Note: the PDK is modified. The flow below ran on IHP SG13G2 with a modified .lib file, in which the cells' delays, pin capacitances and power were randomly rescaled. The results are therefore not those of the original IHP SG13G2. The other PDK files (.lef, .gds, wire RC) are unchanged.

## config.mk

```make
export PLATFORM = ihp-sg13g2
export DESIGN_NAME = arb4_sel
export DESIGN_NICKNAME = d
export VERILOG_FILES = /design/src/rtl/arb4_sel.sv
export SDC_FILE = /design/constraint.sdc
export NUM_CORES = 1
export LEC_CHECK = 0
export BUFFER_PORTS_ARGS = -buffer_cell sg13g2_buf_2
export CAP_MARGIN = 20
export CORE_MARGIN = 20
export CORE_UTILIZATION = 35
export DETAILED_ROUTE_END_ITERATION = 6
export LIB_FILES = /design/modified/sg13g2_stdcell_typ_1p20V_25C.lib
export SYNTH_ARGS = -nofsm -noshare
export SYNTH_HDL_FRONTEND = slang
export SYNTH_SLANG_ARGS = --single-unit
```

## constraint.sdc

```tcl
create_clock -name clk -period 2.93 [get_ports clk]
set_input_delay 0.1465 -clock clk [delete_from_list [all_inputs] [get_ports clk]]
set_output_delay 0.1465 -clock clk [all_outputs]
set_load 0.005 [all_outputs]
```

## src/rtl/arb4_sel.sv

```systemverilog
// arb4_sel: 4-way round-robin arbiter with a hold limit and registered mux selects
module arb4_sel #(
  parameter int MAX_HOLD = 8,
  parameter int CNT_W = 4
) (
  input  logic       clk,
  input  logic       reset_n,
  input  logic [3:0] req,
  input  logic       done,
  output logic [3:0] gnt,
  output logic       s0,
  output logic       s1,
  output logic       busy,
  output logic       timeout
);
  typedef enum logic {IDLE, GRANT} state_t;
  state_t state, state_nx;
  logic [1:0] ptr, ptr_nx, own, own_nx, off, win;
  logic [CNT_W-1:0] hold, hold_nx;
  logic [3:0] gnt_nx;
  logic [5:0] dbl;
  logic [2:0] rot;
  logic to_nx, at_max, rel;
  // round-robin winner: rotate requests so ptr sits at bit 0, take the first set bit
  always_comb begin
    dbl = {req[1:0], req};
    rot = dbl[{1'b0, ptr} +: 3];
    off = rot[0] ? 2'd0 : rot[1] ? 2'd1 : rot[2] ? 2'd2 : 2'd3;
    win = ptr + off;
    at_max = hold == CNT_W'(MAX_HOLD);
    rel = done || !req[own] || at_max;
  end
  // next-state: arbitrate in IDLE, count and release in GRANT
  always_comb begin
    state_nx = state;
    gnt_nx = gnt;
    own_nx = own;
    ptr_nx = ptr;
    hold_nx = hold;
    to_nx = 1'b0;
    if (state == IDLE) begin
      if (|req) begin
        state_nx = GRANT;
        gnt_nx = 4'b0001 << win;
        own_nx = win;
        hold_nx = CNT_W'(1);
      end
    end else if (rel) begin
      state_nx = IDLE;
      gnt_nx = 4'b0000;
      ptr_nx = own + 2'd1;
      hold_nx = '0;
      to_nx = at_max && !done && req[own];
    end else begin
      hold_nx = hold + CNT_W'(1);
    end
  end
  // state register; reset clears everything without waiting for a clock
  always_ff @(posedge clk or negedge reset_n) begin
    if (!reset_n) begin
      state <= IDLE;
      gnt <= 4'b0000;
      own <= 2'd0;
      ptr <= 2'd0;
      hold <= '0;
      timeout <= 1'b0;
    end else begin
      state <= state_nx;
      gnt <= gnt_nx;
      own <= own_nx;
      ptr <= ptr_nx;
      hold <= hold_nx;
      timeout <= to_nx;
    end
  end
  assign busy = state == GRANT;
  assign s0 = own[0];
  assign s1 = own[1];
endmodule
```

## ihp-sg13g2_excerpts/config.mk

```make
# From ihp-sg13g2/config.mk (excerpt)
# A value set with ?= is a default, which the design's own settings replace.
export DONT_USE_CELLS += \
sg13g2_lgcp_1 \
sg13g2_sighold \
sg13g2_slgcp_1 \
sg13g2_dfrbp_2
export CORE_MARGIN ?= 17.5
export PLACE_DENSITY ?= 0.65
export MIN_ROUTING_LAYER    ?= Metal2
export MAX_ROUTING_LAYER    ?= Metal5
```

## ihp-sg13g2_excerpts/tech.lef

```lef
# From ihp-sg13g2/lef/sg13g2_tech.lef (excerpt)
LAYER Metal2
  TYPE ROUTING ;
  DIRECTION VERTICAL ;
  PITCH 0.48 ;
  WIDTH 0.20 ;
END Metal2
LAYER Metal3
  TYPE ROUTING ;
  DIRECTION HORIZONTAL ;
  PITCH 0.42 ;
  WIDTH 0.20 ;
END Metal3
LAYER Metal4
  TYPE ROUTING ;
  DIRECTION VERTICAL ;
  PITCH 0.48 ;
  WIDTH 0.20 ;
END Metal4
LAYER Metal5
  TYPE ROUTING ;
  DIRECTION HORIZONTAL ;
  PITCH 0.42 ;
  WIDTH 0.20 ;
END Metal5
# From ihp-sg13g2/lef/sg13g2_stdcell.lef (excerpt)
SITE CoreSite
  CLASS CORE ;
  SIZE 0.48 BY 3.78 ;
END CoreSite
```

## ihp-sg13g2_excerpts/setRC.tcl

```tcl
# From ihp-sg13g2/setRC.tcl (excerpt)
# Resistance in kohm and capacitance in pF, per um of wire. Final timing uses extracted values instead.
set_layer_rc -layer Metal2 -resistance 2.53519E-03 -capacitance 1.69121E-04
set_layer_rc -layer Metal3 -resistance 1.54329E-03 -capacitance 1.82832E-04
set_layer_rc -layer Metal4 -resistance 6.31424E-04 -capacitance 1.66454E-04
set_layer_rc -layer Metal5 -resistance 6.84051E-04 -capacitance 8.57431E-05
set_wire_rc -signal -resistance 2.07259E-03 -capacitance 1.73072E-04
set_wire_rc -clock -resistance 2.48603E-03 -capacitance 1.44812E-04
```

## ihp-sg13g2_excerpts/modified/cells.lib

```liberty
/* Modified .lib (not the original IHP SG13G2 values) */
/* Excerpt of the modified library that the flow read. It holds, for a selection of cell families,
   the type with the most instances after synthesis of run 1. Some cells of the worst setup path
   after synthesis of run 1 are included. Some of that path's arcs have their delay table, with only
   the index points near the path's slews and loads. Of an arc's conditions, only those that set its
   delay on the path are kept. Further tables are examples, with their first few index points only.
   Everything else is left out. */
/* /design/modified/sg13g2_stdcell_typ_1p20V_25C.lib (modified) */
library (sg13g2_stdcell_typ_1p20V_25C) {
  delay_model : table_lookup;
  capacitive_load_unit (1,pf);
  leakage_power_unit : "1pW";
  time_unit : "1ns";
  voltage_unit : "1V";
  input_threshold_pct_fall : 50;
  input_threshold_pct_rise : 50;
  nom_voltage : 1.2;
  output_threshold_pct_fall : 50;
  output_threshold_pct_rise : 50;
  slew_lower_threshold_pct_fall : 20;
  slew_lower_threshold_pct_rise : 20;
  slew_upper_threshold_pct_fall : 80;
  slew_upper_threshold_pct_rise : 80;
  power_lut_template (POWER_7x7ds1) {
    variable_1 : input_transition_time;
    variable_2 : total_output_net_capacitance;
  }
  lu_table_template (TIMING_DELAY_7x7ds1) {
    variable_1 : input_net_transition;
    variable_2 : total_output_net_capacitance;
  }
  power_lut_template (passive_POWER_7x1ds1) {
    variable_1 : input_transition_time;
  }
  cell (sg13g2_a21o_1) {
    area : 12.7008;
    cell_leakage_power : 262.771;
    pin (X) {
      direction : "output";
      function : "((A1*A2)+B1)";
      timing () {
        related_pin : "B1";
        timing_sense : positive_unate;
        timing_type : combinational;
        when : "(A1 * !A2)";
        cell_fall (TIMING_DELAY_7x7ds1) {
          index_1 ("0.0186, 0.0966");
          index_2 ("0.001, 0.0234");
          values ( \
            "0.173069, 0.297126", \
            "0.235296, 0.360067" \
          );
        }
      }
    }
    pin (A1) {
      direction : "input";
      capacitance : 0.002473;
      rise_capacitance : 0.00246608;
      fall_capacitance : 0.00247992;
    }
    pin (A2) {
      direction : "input";
      capacitance : 0.00255468;
      rise_capacitance : 0.00259476;
      fall_capacitance : 0.00251458;
    }
    pin (B1) {
      direction : "input";
      capacitance : 0.00239478;
      rise_capacitance : 0.00245332;
      fall_capacitance : 0.00233625;
    }
  }
  cell (sg13g2_a22oi_1) {
    area : 10.8486;
    pin (Y) {
      direction : "output";
      function : "!((A1*A2)+(B1*B2))";
      timing () {
        related_pin : "A2";
        timing_sense : negative_unate;
        timing_type : combinational;
        when : "(A1 * B1)";
        cell_rise (TIMING_DELAY_7x7ds1) {
          index_1 ("0.0186, 0.0966");
          index_2 ("0.001, 0.0234, 0.039");
          values ( \
            "0.117871, 0.368966, 0.540753", \
            "0.175559, 0.433826, 0.606674" \
          );
        }
      }
    }
    pin (A1) {
      direction : "input";
      capacitance : 0.00282429;
      rise_capacitance : 0.00280332;
      fall_capacitance : 0.00284525;
    }
    pin (A2) {
      direction : "input";
      capacitance : 0.00281708;
      rise_capacitance : 0.00286382;
      fall_capacitance : 0.00277034;
    }
    pin (B1) {
      direction : "input";
      capacitance : 0.00276446;
      rise_capacitance : 0.0028893;
      fall_capacitance : 0.00263964;
    }
    pin (B2) {
      direction : "input";
      capacitance : 0.002744;
      rise_capacitance : 0.0028017;
      fall_capacitance : 0.00268632;
    }
  }
  cell (sg13g2_and2_1) {
    area : 9.072;
    cell_leakage_power : 244.946;
    pin (X) {
      direction : "output";
      function : "(A*B)";
      timing () {
        related_pin : "B";
        timing_sense : positive_unate;
        timing_type : combinational;
        cell_fall (TIMING_DELAY_7x7ds1) {
          index_1 ("0.0966, 0.174");
          index_2 ("0.001, 0.0234");
          values ( \
            "0.161627, 0.257328", \
            "0.200631, 0.298569" \
          );
        }
      }
    }
    pin (A) {
      direction : "input";
      capacitance : 0.00236458;
      rise_capacitance : 0.00236626;
      fall_capacitance : 0.00236289;
    }
    pin (B) {
      direction : "input";
      capacitance : 0.00235859;
      rise_capacitance : 0.00240823;
      fall_capacitance : 0.00230895;
    }
  }
  cell (sg13g2_buf_2) {
    area : 9.072;
    cell_leakage_power : 168.837;
    pin (X) {
      direction : "output";
      function : "A";
      timing () {
        related_pin : "A";
        timing_sense : positive_unate;
        timing_type : combinational;
        cell_rise (TIMING_DELAY_7x7ds1) {
          index_1 ("0.0186, 0.0966, 0.174");
          index_2 ("0.001, 0.0468");
          values ( \
            "0.0560683, 0.126202", \
            "0.0935084, 0.164723", \
            "0.117733, 0.190429" \
          );
        }
      }
    }
    pin (A) {
      direction : "input";
      capacitance : 0.00254068;
      rise_capacitance : 0.00258311;
      fall_capacitance : 0.00249825;
    }
  }
  cell (sg13g2_dfrbpq_1) {
    area : 48.9888;
    cell_leakage_power : 592.199;
    pin (Q) {
      direction : "output";
      function : "IQ";
      timing () {
        related_pin : "CLK";
        timing_sense : non_unate;
        timing_type : rising_edge;
        cell_rise (TIMING_DELAY_7x7ds1) {
          index_1 ("0.0186, 0.0966, 0.174");
          index_2 ("0.001, 0.0234, 0.039");
          values ( \
            "0.234468, 0.332334, 0.397308", \
            "0.290824, 0.389553, 0.454701", \
            "0.329328, 0.427875, 0.493007" \
          );
        }
      }
    }
    pin (CLK) {
      direction : "input";
      capacitance : 0.00240962;
      rise_capacitance : 0.00258333;
      fall_capacitance : 0.00220696;
      internal_power () {
        rise_power (passive_POWER_7x1ds1) {
          index_1 ("0.0186, 0.0966, 0.174");
          values ( \
            "0.0141399, 0.0136454, 0.0136792" \
          );
        }
      }
    }
    pin (D) {
      direction : "input";
      capacitance : 0.00123507;
      rise_capacitance : 0.00122629;
      fall_capacitance : 0.00124386;
    }
    pin (RESET_B) {
      direction : "input";
      capacitance : 0.00442539;
      rise_capacitance : 0.00443403;
      fall_capacitance : 0.00441819;
    }
    ff (IQ,IQN) {
      clear : "RESET_B'";
      clocked_on : "CLK";
      next_state : "D";
    }
  }
  cell (sg13g2_inv_1) {
    area : 5.4432;
    cell_leakage_power : 61.7431;
    pin (Y) {
      direction : "output";
      function : "!(A)";
      timing () {
        related_pin : "A";
        timing_sense : negative_unate;
        timing_type : combinational;
        cell_rise (TIMING_DELAY_7x7ds1) {
          index_1 ("0.0186, 0.0966");
          index_2 ("0.001, 0.0234");
          values ( \
            "0.0269398, 0.111215", \
            "0.0521818, 0.166866" \
          );
        }
      }
    }
    pin (A) {
      direction : "input";
      capacitance : 0.00324022;
      rise_capacitance : 0.0032987;
      fall_capacitance : 0.00318175;
    }
  }
  cell (sg13g2_mux2_1) {
    area : 18.144;
    cell_leakage_power : 273.436;
    pin (X) {
      direction : "output";
      function : "(!S*A0)+(S*A1)";
      timing () {
        related_pin : "S";
        timing_sense : negative_unate;
        timing_type : combinational;
        when : "(A0 * !A1)";
        cell_fall (TIMING_DELAY_7x7ds1) {
          index_1 ("0.0966, 0.174, 0.3294");
          index_2 ("0.001, 0.0234");
          values ( \
            "0.194351, 0.268937", \
            "0.218391, 0.292843", \
            "0.252874, 0.327432" \
          );
        }
      }
    }
    pin (A0) {
      direction : "input";
      capacitance : 0.00342008;
      rise_capacitance : 0.0034723;
      fall_capacitance : 0.00336784;
    }
    pin (A1) {
      direction : "input";
      capacitance : 0.00354807;
      rise_capacitance : 0.00360009;
      fall_capacitance : 0.00349605;
    }
    pin (S) {
      direction : "input";
      capacitance : 0.00621188;
      rise_capacitance : 0.00626881;
      fall_capacitance : 0.00615496;
    }
  }
  cell (sg13g2_nand2_1) {
    area : 7.2576;
    cell_leakage_power : 76.3709;
    pin (Y) {
      direction : "output";
      function : "!(A*B)";
      timing () {
        related_pin : "A";
        timing_sense : negative_unate;
        timing_type : combinational;
        cell_rise (TIMING_DELAY_7x7ds1) {
          index_1 ("0.0186, 0.0966, 0.174");
          index_2 ("0.001, 0.0234");
          values ( \
            "0.025217, 0.0964149", \
            "0.0485132, 0.143759", \
            "0.060139, 0.181272" \
          );
        }
      }
      internal_power () {
        related_pin : "B";
        rise_power (POWER_7x7ds1) {
          index_1 ("0.0186, 0.0966, 0.174");
          index_2 ("0.001, 0.0234, 0.039");
          values ( \
            "0.00168797, 0.00181564, 0.00179428", \
            "0.00155596, 0.00169785, 0.00170234", \
            "0.00165664, 0.00164448, 0.00167659" \
          );
        }
      }
    }
    pin (A) {
      direction : "input";
      capacitance : 0.00303023;
      rise_capacitance : 0.00307402;
      fall_capacitance : 0.00298643;
    }
    pin (B) {
      direction : "input";
      capacitance : 0.00312703;
      rise_capacitance : 0.00325083;
      fall_capacitance : 0.00300321;
    }
  }
  cell (sg13g2_nor2_1) {
    area : 7.2576;
    cell_leakage_power : 112.776;
    pin (Y) {
      direction : "output";
      function : "!(A+B)";
      timing () {
        related_pin : "A";
        timing_sense : negative_unate;
        timing_type : combinational;
        cell_rise (TIMING_DELAY_7x7ds1) {
          index_1 ("0.0186, 0.0966, 0.174");
          index_2 ("0.001, 0.0234, 0.039");
          values ( \
            "0.0541128, 0.223063, 0.338878", \
            "0.0846377, 0.263212, 0.379416", \
            "0.101224, 0.298243, 0.41593" \
          );
        }
      }
    }
    pin (A) {
      direction : "input";
      capacitance : 0.00297987;
      rise_capacitance : 0.00295194;
      fall_capacitance : 0.0030078;
    }
    pin (B) {
      direction : "input";
      capacitance : 0.00286068;
      rise_capacitance : 0.00293291;
      fall_capacitance : 0.00278843;
    }
  }
  cell (sg13g2_o21ai_1) {
    area : 9.072;
    cell_leakage_power : 106.378;
    pin (Y) {
      direction : "output";
      function : "!((A1+A2)*B1)";
      timing () {
        related_pin : "A1";
        timing_sense : negative_unate;
        timing_type : combinational;
        cell_fall (TIMING_DELAY_7x7ds1) {
          index_1 ("0.174, 0.3294, 0.6408");
          index_2 ("0.001, 0.0234");
          values ( \
            "0.113256, 0.259935", \
            "0.140452, 0.320732", \
            "0.173366, 0.413857" \
          );
        }
      }
      internal_power () {
        related_pin : "B1";
        rise_power (POWER_7x7ds1) {
          index_1 ("0.0186, 0.0966, 0.174");
          index_2 ("0.001, 0.0234, 0.039");
          values ( \
            "0.00167436, 0.0021821, 0.00217457", \
            "0.00152273, 0.00194875, 0.00198728", \
            "0.00166932, 0.00180573, 0.00194054" \
          );
        }
      }
    }
    pin (A1) {
      direction : "input";
      capacitance : 0.00340527;
      rise_capacitance : 0.00349882;
      fall_capacitance : 0.00331171;
    }
    pin (A2) {
      direction : "input";
      capacitance : 0.00337401;
      rise_capacitance : 0.00356282;
      fall_capacitance : 0.0031852;
    }
    pin (B1) {
      direction : "input";
      capacitance : 0.00324173;
      rise_capacitance : 0.00333262;
      fall_capacitance : 0.00315084;
    }
  }
  cell (sg13g2_or2_1) {
    area : 9.072;
    cell_leakage_power : 143.619;
    pin (X) {
      direction : "output";
      function : "(A+B)";
      timing () {
        related_pin : "A";
        timing_sense : positive_unate;
        timing_type : combinational;
        cell_rise (TIMING_DELAY_7x7ds1) {
          index_1 ("0.0186, 0.0966");
          index_2 ("0.001, 0.0234");
          values ( \
            "0.0670764, 0.145586", \
            "0.111301, 0.190433" \
          );
        }
      }
    }
    pin (A) {
      direction : "input";
      capacitance : 0.00232062;
      rise_capacitance : 0.00231174;
      fall_capacitance : 0.0023295;
    }
    pin (B) {
      direction : "input";
      capacitance : 0.00215929;
      rise_capacitance : 0.00220802;
      fall_capacitance : 0.00211055;
    }
  }
  cell (sg13g2_xor2_1) {
    area : 14.5152;
    cell_leakage_power : 170.032;
    pin (X) {
      direction : "output";
      function : "(A^B)";
      timing () {
        related_pin : "A";
        timing_sense : non_unate;
        timing_type : combinational;
        cell_rise (TIMING_DELAY_7x7ds1) {
          index_1 ("0.0186, 0.0966");
          index_2 ("0.001, 0.0234, 0.039");
          values ( \
            "0.0904383, 0.293627, 0.432791", \
            "0.134503, 0.344601, 0.484218" \
          );
        }
      }
    }
    pin (A) {
      direction : "input";
      capacitance : 0.00511329;
      rise_capacitance : 0.00517415;
      fall_capacitance : 0.00505242;
    }
    pin (B) {
      direction : "input";
      capacitance : 0.00457069;
      rise_capacitance : 0.00464293;
      fall_capacitance : 0.00449846;
    }
  }
}
```

(results with the modified .lib)
Word-level counts from Yosys, hierarchy flattened. Index checks and enable logic that the tools add are counted.

Flip-flop bits (word level): 14. Bits of input ports: 7. Output and inout bits: 8. Word-level logic and storage cells: 42.

Add/sub/neg operators: 3. Magnitude comparators: 1. Equal/unequal tests: 2. Shifts and indexed selects: 2. Multiplexer cells: 16. Bitwise operators: 1. Reduce and logical (&&, ||, !) cells: 11.

Operator list (number): 2-to-1 mux 4 bit (6); 2-to-1 mux 1 bit (7); AND reduction 2 bit (3); indexed part select 6 x 3 -> 3 bit (1); adder 4 x 1 -> 4 bit (second input constant) (1); equality test 4 bit (second input constant) (1); 2-to-1 mux 2 bit (2); OR reduction 4 bit (1); left shift 1 x 2 -> 4 bit (first input constant) (1); < comparator 2 x 3 -> 1 bit (second input constant) (1); adder 2 x 1 -> 2 bit (second input constant) (1); adder 2 bit (1); binary-select mux 1 bit (select 2 bit) (1); logical AND 1 bit (2); zero test 1 bit (2); logical OR 1 bit (2); != test 2 x 1 -> 1 bit (second input constant) (1); nonzero test 2 bit (1); inverter 1 bit (1).

Logic depth before layout (Yosys ltp). Gate-level depths: netlist of run 1.

Depth after elaboration: 8. Gate-level depth with buffers: 6. Depth with buffers taken out: 5.

Worst setup path after synthesis of run 1. OpenSTA, ideal clock, no wires.

Path kind: register to register. From: reg own[1]. To: reg gnt[2]. Setup time: 0.190 ns. Arrival: 1.341 ns. Required time: 2.740 ns. Setup slack: 1.399 ns. Cell stages (with the launch flop): 6. Buffers on the path: 0. Clock period less this slack: 1.531 ns. Cells stage by stage: dfrbpq_1 -> mux2_1 -> a22oi_1 -> o21ai_1 -> and2_1 -> a21o_1.

Cells in the longest elaborated chain, start to end: 7.

Ends and longest elaborated chain: from (decl) (line 18) `logic [1:0] ptr, ptr_nx, own, own_nx, off, win;`; from (signal assigned) (line 70) `own <= own_nx;`; binary-select mux 1 bit (select 2 bit) (line 31) `rel = done || !req[own] || at_max;`; 2-to-1 mux 1 bit (implied by the code) (line 31); zero test 1 bit (line 31); logical OR 1 bit (2 in a row) (line 31); != test 2 x 1 -> 1 bit (no source line); AND reduction 2 bit (no source line); to (signal assigned) (line 69) `gnt <= gnt_nx;`; to (decl) (line 10) `output logic [3:0] gnt,`.

No other way between the ends. The select of a mux whose other input is x is not followed. A chain may end at the register's enable or synchronous reset.

Worst setup path after layout of run 1.
From: reg ptr[0]. To: reg gnt[2].

Cells in the longest elaborated chain, start to end: 8.

Ends and longest elaborated chain: from (decl) (line 18); from (signal assigned) (line 71) `ptr <= ptr_nx;`; indexed part select 6 x 3 -> 3 bit (line 27) `rot = dbl[{1'b0, ptr} +: 3];`; 2-to-1 mux 1 bit (line 28) `off = rot[0] ? 2'd0 : rot[1] ? 2'd1 : rot[2] ? 2'd2 : 2'd3;`; 2-to-1 mux 2 bit (2 in a row) (line 28); adder 2 bit (*) (line 29) `win = ptr + off;`; left shift 1 x 2 -> 4 bit (*) (line 44) `gnt_nx = 4'b0001 << win;`; 2-to-1 mux 4 bit (*) (line 42) `if (|req) begin`; 2-to-1 mux 4 bit (*) (line 41) `if (state == IDLE) begin`.

Every way passes the cells marked *; elsewhere a longest branch is shown, timed or not. The select of a mux whose other input is x is not followed.

Cells and area after synthesis of run 1, for the excerpt's cell types.
Instances and area: o21ai_1 (number 15, total area 136.1 sq um); dfrbpq_1 (number 14, total area 685.8 sq um); nand2_1 (number 8, total area 58.1 sq um); nor2_1 (number 8, total area 58.1 sq um); a21o_1 (number 4, total area 50.8 sq um); mux2_1 (number 3, total area 54.4 sq um); inv_1 (number 3, total area 16.3 sq um); xor2_1 (number 2, total area 29.0 sq um); a22oi_1 (number 2, total area 21.7 sq um); and2_1 (number 2, total area 18.1 sq um); buf_2 (number 2, total area 18.1 sq um); or2_1 (number 1, total area 9.1 sq um); other types (11) (number 26, total area 286.7 sq um); all cells (number 90, total area 1442.4 sq um).

Slew, load and delay along the worst setup path after synthesis of run 1. OpenSTA, ideal clock, no wires.

Path kind: register to register. Clock arrival at the launching flip-flop: 0.0000 ns.

Arc by arc: dfrbpq_1 (pins CLK->Q, edges rise->rise, input slew 0.0000 ns, fanout 5, output load 0.0256 pF, cell delay 0.3280 ns, output arrival 0.3280 ns); mux2_1 (pins S->X, edges rise->fall, input slew 0.1681 ns, fanout 1, output load 0.0028 pF, cell delay 0.2224 ns, output arrival 0.5504 ns); a22oi_1 (pins A2->Y, edges fall->rise, input slew 0.0386 ns, fanout 3, output load 0.0088 pF, cell delay 0.2204 ns, output arrival 0.7708 ns); o21ai_1 (pins A1->Y, edges rise->fall, input slew 0.2224 ns, fanout 4, output load 0.0113 pF, cell delay 0.1941 ns, output arrival 0.9650 ns); and2_1 (pins B->X, edges fall->fall, input slew 0.1345 ns, fanout 1, output load 0.0023 pF, cell delay 0.1865 ns, output arrival 1.1514 ns); a21o_1 (pins B1->X, edges fall->fall, input slew 0.0376 ns, fanout 1, output load 0.0012 pF, cell delay 0.1896 ns, output arrival 1.3411 ns).

Arrival: 1.3411 ns. Required time: 2.7404 ns. Setup slack: 1.3993 ns.

(results with the modified .lib)
==> results.ini, run 1 <==
[setup_path]
critical_path.slowest_cell=dfrbpq_1
rr_worst_depth=4
slowest_delay_ns=0.44
r2r_setup_slack_ns=1.20
cp-start-kind=register
crit_type=register to register
cp_num_buf_inv=0
critical_path_required_ns=2.91
crit_chain=xnor2_1, a22oi_1, o21ai_1, a21o_1
worst_ep_arrival_time_ns=1.71
r2r-end=gnt[2]
worstPathMaxFanout=8
crit_family=compound AO/OA/AOI/OAI gates
end_kind=register
reg2reg_from=ptr[0]

[die]
initial_core_util_pct=37.4
core-area_um2=3860
taps=0
fp-row-count=16
pin_count=15
die_w_um=104
die_height_um=104
dieArea_um2=10900

[sta]
hold_violations=0
setup_viol=0
slew_viol_final=0
rsz0062_at_grt=no
tns_ns=0
period_share_pct=58.9
skew_ns=0.000785
slew_headroom_pct=87.3
fin_crit_ns=1.73
worst_pin_slew_ns=0.318
fmax_mhz=579
drv_fanout=0

[drt]
drt_iter0_markers=21
drcViolationCount=0
wl_metal4_um=17
viasPerCell=6.24
drt-total-wl_um=2540
metal3_length_um=1090
ant_nets=0
wire_per_inst_um=23.8
metal2_length_um=1430
drtPass1Iterations=4
via_count=668

[power]
p_sw_share_pct=24.5
p_per_area_nw_per_um2=502
clkPwrFrac_pct=6.9
p_int_mw=0.604
p_comb_share_pct=29.8
peakVddDrop_uv=3640
leakagePower_nw=141
seq_power_share_pct=63.3
p_sw_mw=0.196
power_mw=0.800

[layout]
final_util_pct=41.3
final_layout_size_suffix_gt1_share_pct=19.6
syn2layout_area_growth_pct=10.4
antenna_cells=0
nets=116
postLayoutCellArea_um2=1590
final_cells=107

[clock_tree]
cts_sinks=14
cts.repair.resized=0
ctsRootBufferMaster=buf_2
cts_made_buffers=3
cts_tree=built
ctsHoldBuffers=0
clk_latency_ns=0.17
path_clk_slew_ns=0.07
htree_levels=1
clk_path_buf_depth=2
post_cts.repair.setup_buffers=0

[synth]
synth_flop_cell=dfrbpq_1
synth_warnings=1
netlist_area_um2=1440
postSynthCellCount=90
yosys.area.top_type=dfrbpq_1
yosys-top-cells-area=dfrbpq_1 (48%), o21ai_1 (9.4%), nand2_1 (4.0%), nor2_1 (4.0%), mux2_1 (3.8%)
synth_top_area_share_pct=47.5
synth_commonest_cells=o21ai_1 (15), dfrbpq_1 (14), nand2_1 (8), nor2_1 (8)
syn_area_per_cell_um2=16.0
yosysSeqAreaShare_pct=47.5
ys_ff_latch=14
synth_most_common_cell=o21ai_1
syn_nets=97
yosysUniqueCellTypes=23

[global_route]
grt_usage_pct=3.46
grt_pass1_vias=689
grt_first_pass_wirelength_um=4050
grt_start_max_net_pins=9
overflow=0
antenna_found_initial=0

[flow_run]
drv_cap=0

[placed_design]
dp_hpwl_um=1990
place_area_um2=1570
routabilityCongestion=0.484
placed_cells=104
portBuffers=14

[worst_hold_path]
hp-class=input pin to asynchronous set/reset pin

[run_status]
run_status=completed

layer usage:
layer | part of all wire [%] | vias up | track usage (%)
Metal5 | 0 | - | 0
Metal4 | 0.67 | 0 | 0
Metal3 | 43 | 6 | 5.11
Metal2 | 56 | 306 | 9.29
Metal1 | - | 356 | -
sequential cells by signal, indices dropped and copies added, names as in the netlist:
signal	flops
timeout	1
busy	1
gnt	4
hold	4
own	2
ptr	2
logic make-up after synthesis:
family,after synthesis,synth area share [%]
AO/OA/AOI/OAI,23,15.7
XOR/XNOR,3,3.02
buffers and inverters,5,2.39
flip-flops,14,47.5
multiplexers,5,6.54
AND/OR/NAND/NOR,40,24.8
cells in the final DEF, fill, tap and decap left out:
cell type	instances
nand2b_2	1
nand2b_1	5
and2_1	2
nand2_1	8
mux2_2	2
nor4_2	1
xnor2_1	1
o21ai_1	15
or2_1	1
xor2_1	2
nand3_1	3
a21o_1	4
inv_1	3
nand4_1	1
buf_2	17
a21oi_1	2
a22oi_1	2
nand3b_1	1
nor2b_1	5
nor2_1	8
mux2_1	3
nor3_1	4
buf_1	2
dfrbpq_1	14
area by class of cell:
class,instances,area [um^2]
Clock buffer,3,27.2
Fill cell,248,2270
Timing Repair Buffer,16,142
Sequential cell,14,686
Multi-Input combinational cell,71,722
Inverter,3,16.3
worst max path at each step:
stage                 from      to  cells past startpoint
floorplan           own[1]  gnt[2]                      5
global placement    own[1]  gnt[2]                      5
detailed placement  own[1]  gnt[2]                      5
CTS                 own[1]  gnt[2]                      5
global route        own[1]  gnt[2]                      5
finish              ptr[0]  gnt[2]                      4
power groups by stage:
stage                     clock network, mW  registers [mW]  logic [mW]
after floorplan                           0           0.495       0.179
final                                0.0555           0.506       0.238
after global routing                 0.0607           0.514       0.265
after global placement                    0           0.510       0.235
after CTS                            0.0579           0.507       0.241
after detailed placement                  0           0.515       0.239
stage by stage:
step | hold WS [ns] | worst slack, ns
detailed placement | 0.402 | 1.24
global placement | 0.393 | 1.29
floorplan | 0.292 | 1.40
global route | 0.262 | 1.07
CTS | 0.255 | 1.20
finish | 0.258 | 1.20
Note: power is estimated with default switching activity, not from simulation.
==> inputs of run 2 (changes only) <==
clock period = 1.45 ns   (was 2.93 ns; I/O delays follow)
(results with the modified .lib)
==> run 2 against run 1 <==
Net effect:
- the run now ends with negative setup slack unresolved
- register-to-register slack got worse by 1.2 ns
- sequential power grew 97%
- largest power group unchanged
- final cell count up 16%
- clock skew rose by 0.0034 ns
- sequential share of layout area fell by 3.2 points
- final area grew 8.5%
- utilization is 3.5 points higher
- die area did not move
- critical endpoint is now hold[1]
- count of clock-buffer cells in the layout is 1 higher
- combinational power increased to 2.5 times the previous value
- maximum frequency increased by 19%
==> results.ini, run 2 (synthesis results as in run 1) <==
[drt]
ant_nets=0
drcViolationCount=0
via_count=714
drt_iter0_markers=85
drt-total-wl_um=2520
drtPass1Iterations=4
viasPerCell=5.76
wire_per_inst_um=20.3

[sta]
fin_crit_ns=1.46
hold_violations=0
skew_ns=0.00422
fmax_mhz=687
slew_viol_final=0
worst_pin_slew_ns=0.242
hold_ws_ns=0.177
period_share_pct=100
rsz0062_at_grt=yes
tns_ns=-0.00998
setup_viol=2
slew_headroom_pct=90.3
drv_fanout=0
fin_ws_ns=-0.00662

[layout]
syn2layout_area_growth_pct=19.9
layout_commonest_cell=buf_2
largestRegisters=gnt (4), hold (4)
antenna_cells=0
mostFrequentLayoutCells=buf_2 (20), buf_1 (16), o21ai_1 (15)
nets=132
final_cells=124
final_layout_size_suffix_gt1_share_pct=21.8

[global_route]
grt_pass1_vias=732
antenna_found_initial=0
overflow=0
grt_usage_pct=3.49
grt_first_pass_wirelength_um=4180
grt_start_max_net_pins=9

[setup_path]
crit_chain=mux2_1, a22oi_1, buf_2, nand2b_2, o21ai_1, a21o_1
crit_family=compound AO/OA/AOI/OAI gates
crit_type=register to register
critical_path_required_ns=1.45
end_kind=register
reg2reg_from=own[1]
critical_path.slowest_cell=dfrbpq_2
slowest_delay_ns=0.33
worst_ep_arrival_time_ns=1.45
cp-start-kind=register
cp_num_buf_inv=1
startpoint=own[1]
worstPathMaxFanout=6

[placed_design]
portBuffers=14
routabilityCongestion=0.470
dp_hpwl_um=2040
preCtsSetupSlack_ns=-0.0215
placed_cells=117

[die]
taps=0
initial_core_util_pct=37.4
core-area_um2=3860
die_height_um=104
fp-row-count=16
die_w_um=104
dieArea_um2=10900
pin_count=15

[clock_tree]
cts_made_buffers=3
ctsHoldBuffers=0
htree_levels=1
ctsRootBufferMaster=buf_2
cts_sinks=14
clk_path_buf_depth=2
cts_tree=built
path_clk_slew_ns=0.07
clk_latency_ns=0.17

[power]
power_mw=1.72
p_per_area_nw_per_um2=994
peakVddDrop_uv=6410
leakagePower_nw=135

[run_status]
violations=negative setup slack
run_status=finished with violations

[worst_hold_path]
hp-class=input pin to asynchronous set/reset pin

[flow_run]
drv_cap=0

==> run 2: through the flow <==
stage / util, % / instance area [um^2]
floorplan: - / 1440
global placement: 43.1 / 1660
detailed placement: 43.1 / 1660
CTS: 44.2 / 1710
global route: 44.8 / 1730
finish: 44.8 / 1730
==> run 2: final timing paths <==
path                       endpoint  slack [ns]  depth (start not counted)
setup / recovery            hold[1]      -0.007                          6
hold / removal              timeout        0.18                          1
setup reg to reg            hold[1]      -0.007                          6
hold reg to reg              gnt[1]        0.42                          2
max in group asynchronous    ptr[1]        0.95                          2
min in group clk             gnt[3]        0.28                          4
==> run 2: layout make-up <==
class | instances | area, um^2
Fill cell | 232 | 2130
Clock buffer | 4 | 34.5
Multi-Input combinational cell | 71 | 726
Inverter | 3 | 16.3
Sequential cell | 14 | 689
Timing Repair Buffer | 32 | 263
==> run 2: worst reg2reg max path, stage by stage (launching register included) <==
cell and delay [ns]:
dfrbpq_2 0.33, mux2_1 0.17, a22oi_1 0.13, buf_2 0.12, nand2b_2 0.16, o21ai_1 0.14, a21o_1 0.24
==> run 2: routing by layer <==
| metal | share of wire [%] | routed length, um | up-vias | track usage [%] |
|---|---|---|---|---|
| Metal5 | 0 | 0 | - | 0 |
| Metal4 | 3.9 | 99 | 0 | 0 |
| Metal3 | 43 | 1090 | 19 | 4.98 |
| Metal2 | 53 | 1330 | 301 | 9.61 |
| Metal1 | - | - | 394 | - |
==> run 2: what timing repair did <==
action	CTS	global route
resized for setup	0	3
endpoints found under the hold margin	0	0
setup buffers	1	2
endpoints found under the setup margin	3	9
pin swaps	1	3
==> run 2: power breakdown <==
part	total (mW)	switching (mW)	internal, mW
sequential	0.995	0.0713	0.924
combinational	0.601	0.273	0.328
clock	0.122	0.0699	0.0521
==> inputs of run 3 (changes only) <==
ABC_AREA = 1   (was default)
(results with the modified .lib)
==> run 3 against run 2 <==
Net effect:
- the flow now finishes without violations
- combinational power is 36% higher
- utilization is 2.0 points lower
- worst setup slack better by 0.052 ns
- critical path type unchanged
- largest cell class unchanged
- largest power group unchanged
==> results.ini, run 3 <==
[synth]
synth_comb_area_leader=simple AND/OR/NAND/NOR gates
synthXorXnorAreaFrac_pct=1.73
syn_nets=132
yosysUniqueCellTypes=19
postSynthCellCount=125
synth_warnings=1
synth_flop_cell=dfrbpq_1
yosys-top-cells-area=dfrbpq_1 (41%), nand2_1 (16%), nand2_2 (11%), nand3_1 (7.0%), o21ai_1 (5.4%)
yosysSeqAreaShare_pct=40.8
syn_area_per_cell_um2=13.4
synth_top_area_share_pct=40.8
synth_commonest_cells=nand2_1 (37), nand2_2 (17), dfrbpq_1 (14), nand3_1 (13), inv_1 (12)
netlist_area_um2=1680
synth_most_common_cell=nand2_1
synth-simple-area-share_pct=41.8
yosys.area.top_type=dfrbpq_1
ys_ff_latch=14
synthMuxAreaShare_pct=0
synth_compound_area_share_pct=5.40

[clock_tree]
cts_tree=built
cts_made_buffers=3
clk_path_buf_depth=2
cts_sinks=14
clk_latency_ns=0.16
ctsRootBufferMaster=buf_2
path_clk_slew_ns=0.07
htree_levels=1
ctsHoldBuffers=0

[run_status]
run_status=completed

[die]
fp-row-count=17
pin_count=15
dieArea_um2=11900
initial_core_util_pct=37.8
die_height_um=109
taps=0
core-area_um2=4440
die_w_um=109

[layout]
largestRegisters=gnt (4), hold (4)
final_util_pct=42.8
layout_commonest_cell=nand2_1
antenna_cells=0
nets=161
syn2layout_area_growth_pct=13.2
postLayoutCellArea_um2=1900
mostFrequentLayoutCells=nand2_1 (35), nand2_2 (19), buf_2 (17)
final_layout_size_suffix_gt1_share_pct=30.9

[global_route]
grt_pass1_vias=790
grt_first_pass_wirelength_um=4720
antenna_found_initial=0
grt_usage_pct=3.46
overflow=0
grt_start_max_net_pins=9

[placed_design]
preCtsSetupSlack_ns=0.0344
place_area_um2=1810
dp_hpwl_um=2320
portBuffers=14
routabilityCongestion=0.472

[sta]
period_share_pct=96.9
setup_viol=0
tns_ns=0
drv_fanout=0
fin_crit_ns=1.40
slew_viol_final=0
fmax_mhz=712
fin_ws_ns=0.0454
hold_violations=0
worst_pin_slew_ns=0.201
slew_headroom_pct=92.0
rsz0062_at_grt=yes
skew_ns=0.000528

[drt]
metal2_length_um=1640
drt-total-wl_um=2870
viasPerCell=5.49
drtPass1Iterations=4
wl_metal4_um=22
metal3_length_um=1210
via_count=834
drt_iter0_markers=41
ant_nets=0
wire_per_inst_um=18.9
top_layer=Metal4
drcViolationCount=0

[setup_path]
rr_worst_depth=10
reg2reg_from=own[0]
worstPathMaxFanout=7
critical_path_required_ns=1.46
worst_ep_arrival_time_ns=1.41
cp-start-kind=register
r2r_setup_slack_ns=0.05
crit_type=register to register
end_kind=register
startpoint=own[0]
r2r-end=gnt[2]
setup.worst_path.end=gnt[2]

[power]
power_mw=1.89
p_per_area_nw_per_um2=993
peakVddDrop_uv=8560
leakagePower_nw=155

[worst_hold_path]
hp-class=input pin to register
hp-start=done

[flow_run]
drv_cap=0

==> run 3: worst max-delay path, stage by stage, from the launching register on <==
cell,delay (ns)
dfrbpq_2,0.35
inv_2,0.07
nand2_2,0.04
nand3b_1,0.10
o21ai_1,0.09
nand3_1,0.19
nand2_2,0.08
nand2_2,0.13
buf_1,0.11
nand3_1,0.05
nand2_1,0.05
==> run 3: timing repair <==
| item | CTS | global route |
|---|---|---|
| pin swaps | 0 | 4 |
| endpoints found under the setup margin | 1 | 11 |
| setup buffers | 0 | 5 |
| resized for setup | 1 | 5 |
| cloned | 0 | 0 |
| endpoints found under the hold margin | 0 | 0 |
==> run 3: final cells by class <==
| cell class | count | area, um^2 |
|---|---|---|
| inverter | 17 | 127 |
| sequential | 14 | 688 |
| clock buffer | 3 | 27.2 |
| multi-input combinational | 93 | 836 |
| fill | 300 | 2540 |
| timing repair buffer | 25 | 223 |
==> run 3: where the power goes <==
group | switching, mW | internal (mW)
clock | 0.0650 | 0.0439
combinational | 0.497 | 0.318
sequential | 0.0735 | 0.890
==> run 3: how the worst min path moves through the flow <==
stage	end	slack, ns	cells past startpoint
CTS	timeout	0.17	4
finish	timeout	0.18	4
detailed placement	gnt[0]	0.37	1
floorplan	busy	0.22	0
global placement	timeout	0.37	1
global route	gnt[1]	0.17	1
==> run 3: logic make-up after synthesis <==
| family | after synthesis |
|---|---|
| XOR/XNOR | 2 |
| AO/OA/AOI/OAI | 10 |
| buffers and inverters | 18 |
| flip-flops | 14 |
| AND/OR/NAND/NOR | 81 |
==> run 3: per-layer routing <==
| metal | GRT usage (%) | vias up |
|---|---|---|
| Metal1 | - | 456 |
| Metal2 | 8.98 | 369 |
| Metal3 | 5.34 | 9 |
| Metal4 | 0 | 0 |
| Metal5 | 0 | - |
==> run 3: metrics by stage <==
| step | hold slack (ns) | std cells |
|---|---|---|
| 2_1_floorplan | 0.218 | 125 |
| 3_3_place_gp | 0.365 | 144 |
| 3_5_place_dp | 0.367 | 144 |
| 4_1_cts | 0.175 | 147 |
| 5_1_grt | 0.174 | 152 |
| 6_report | 0.176 | 152 |
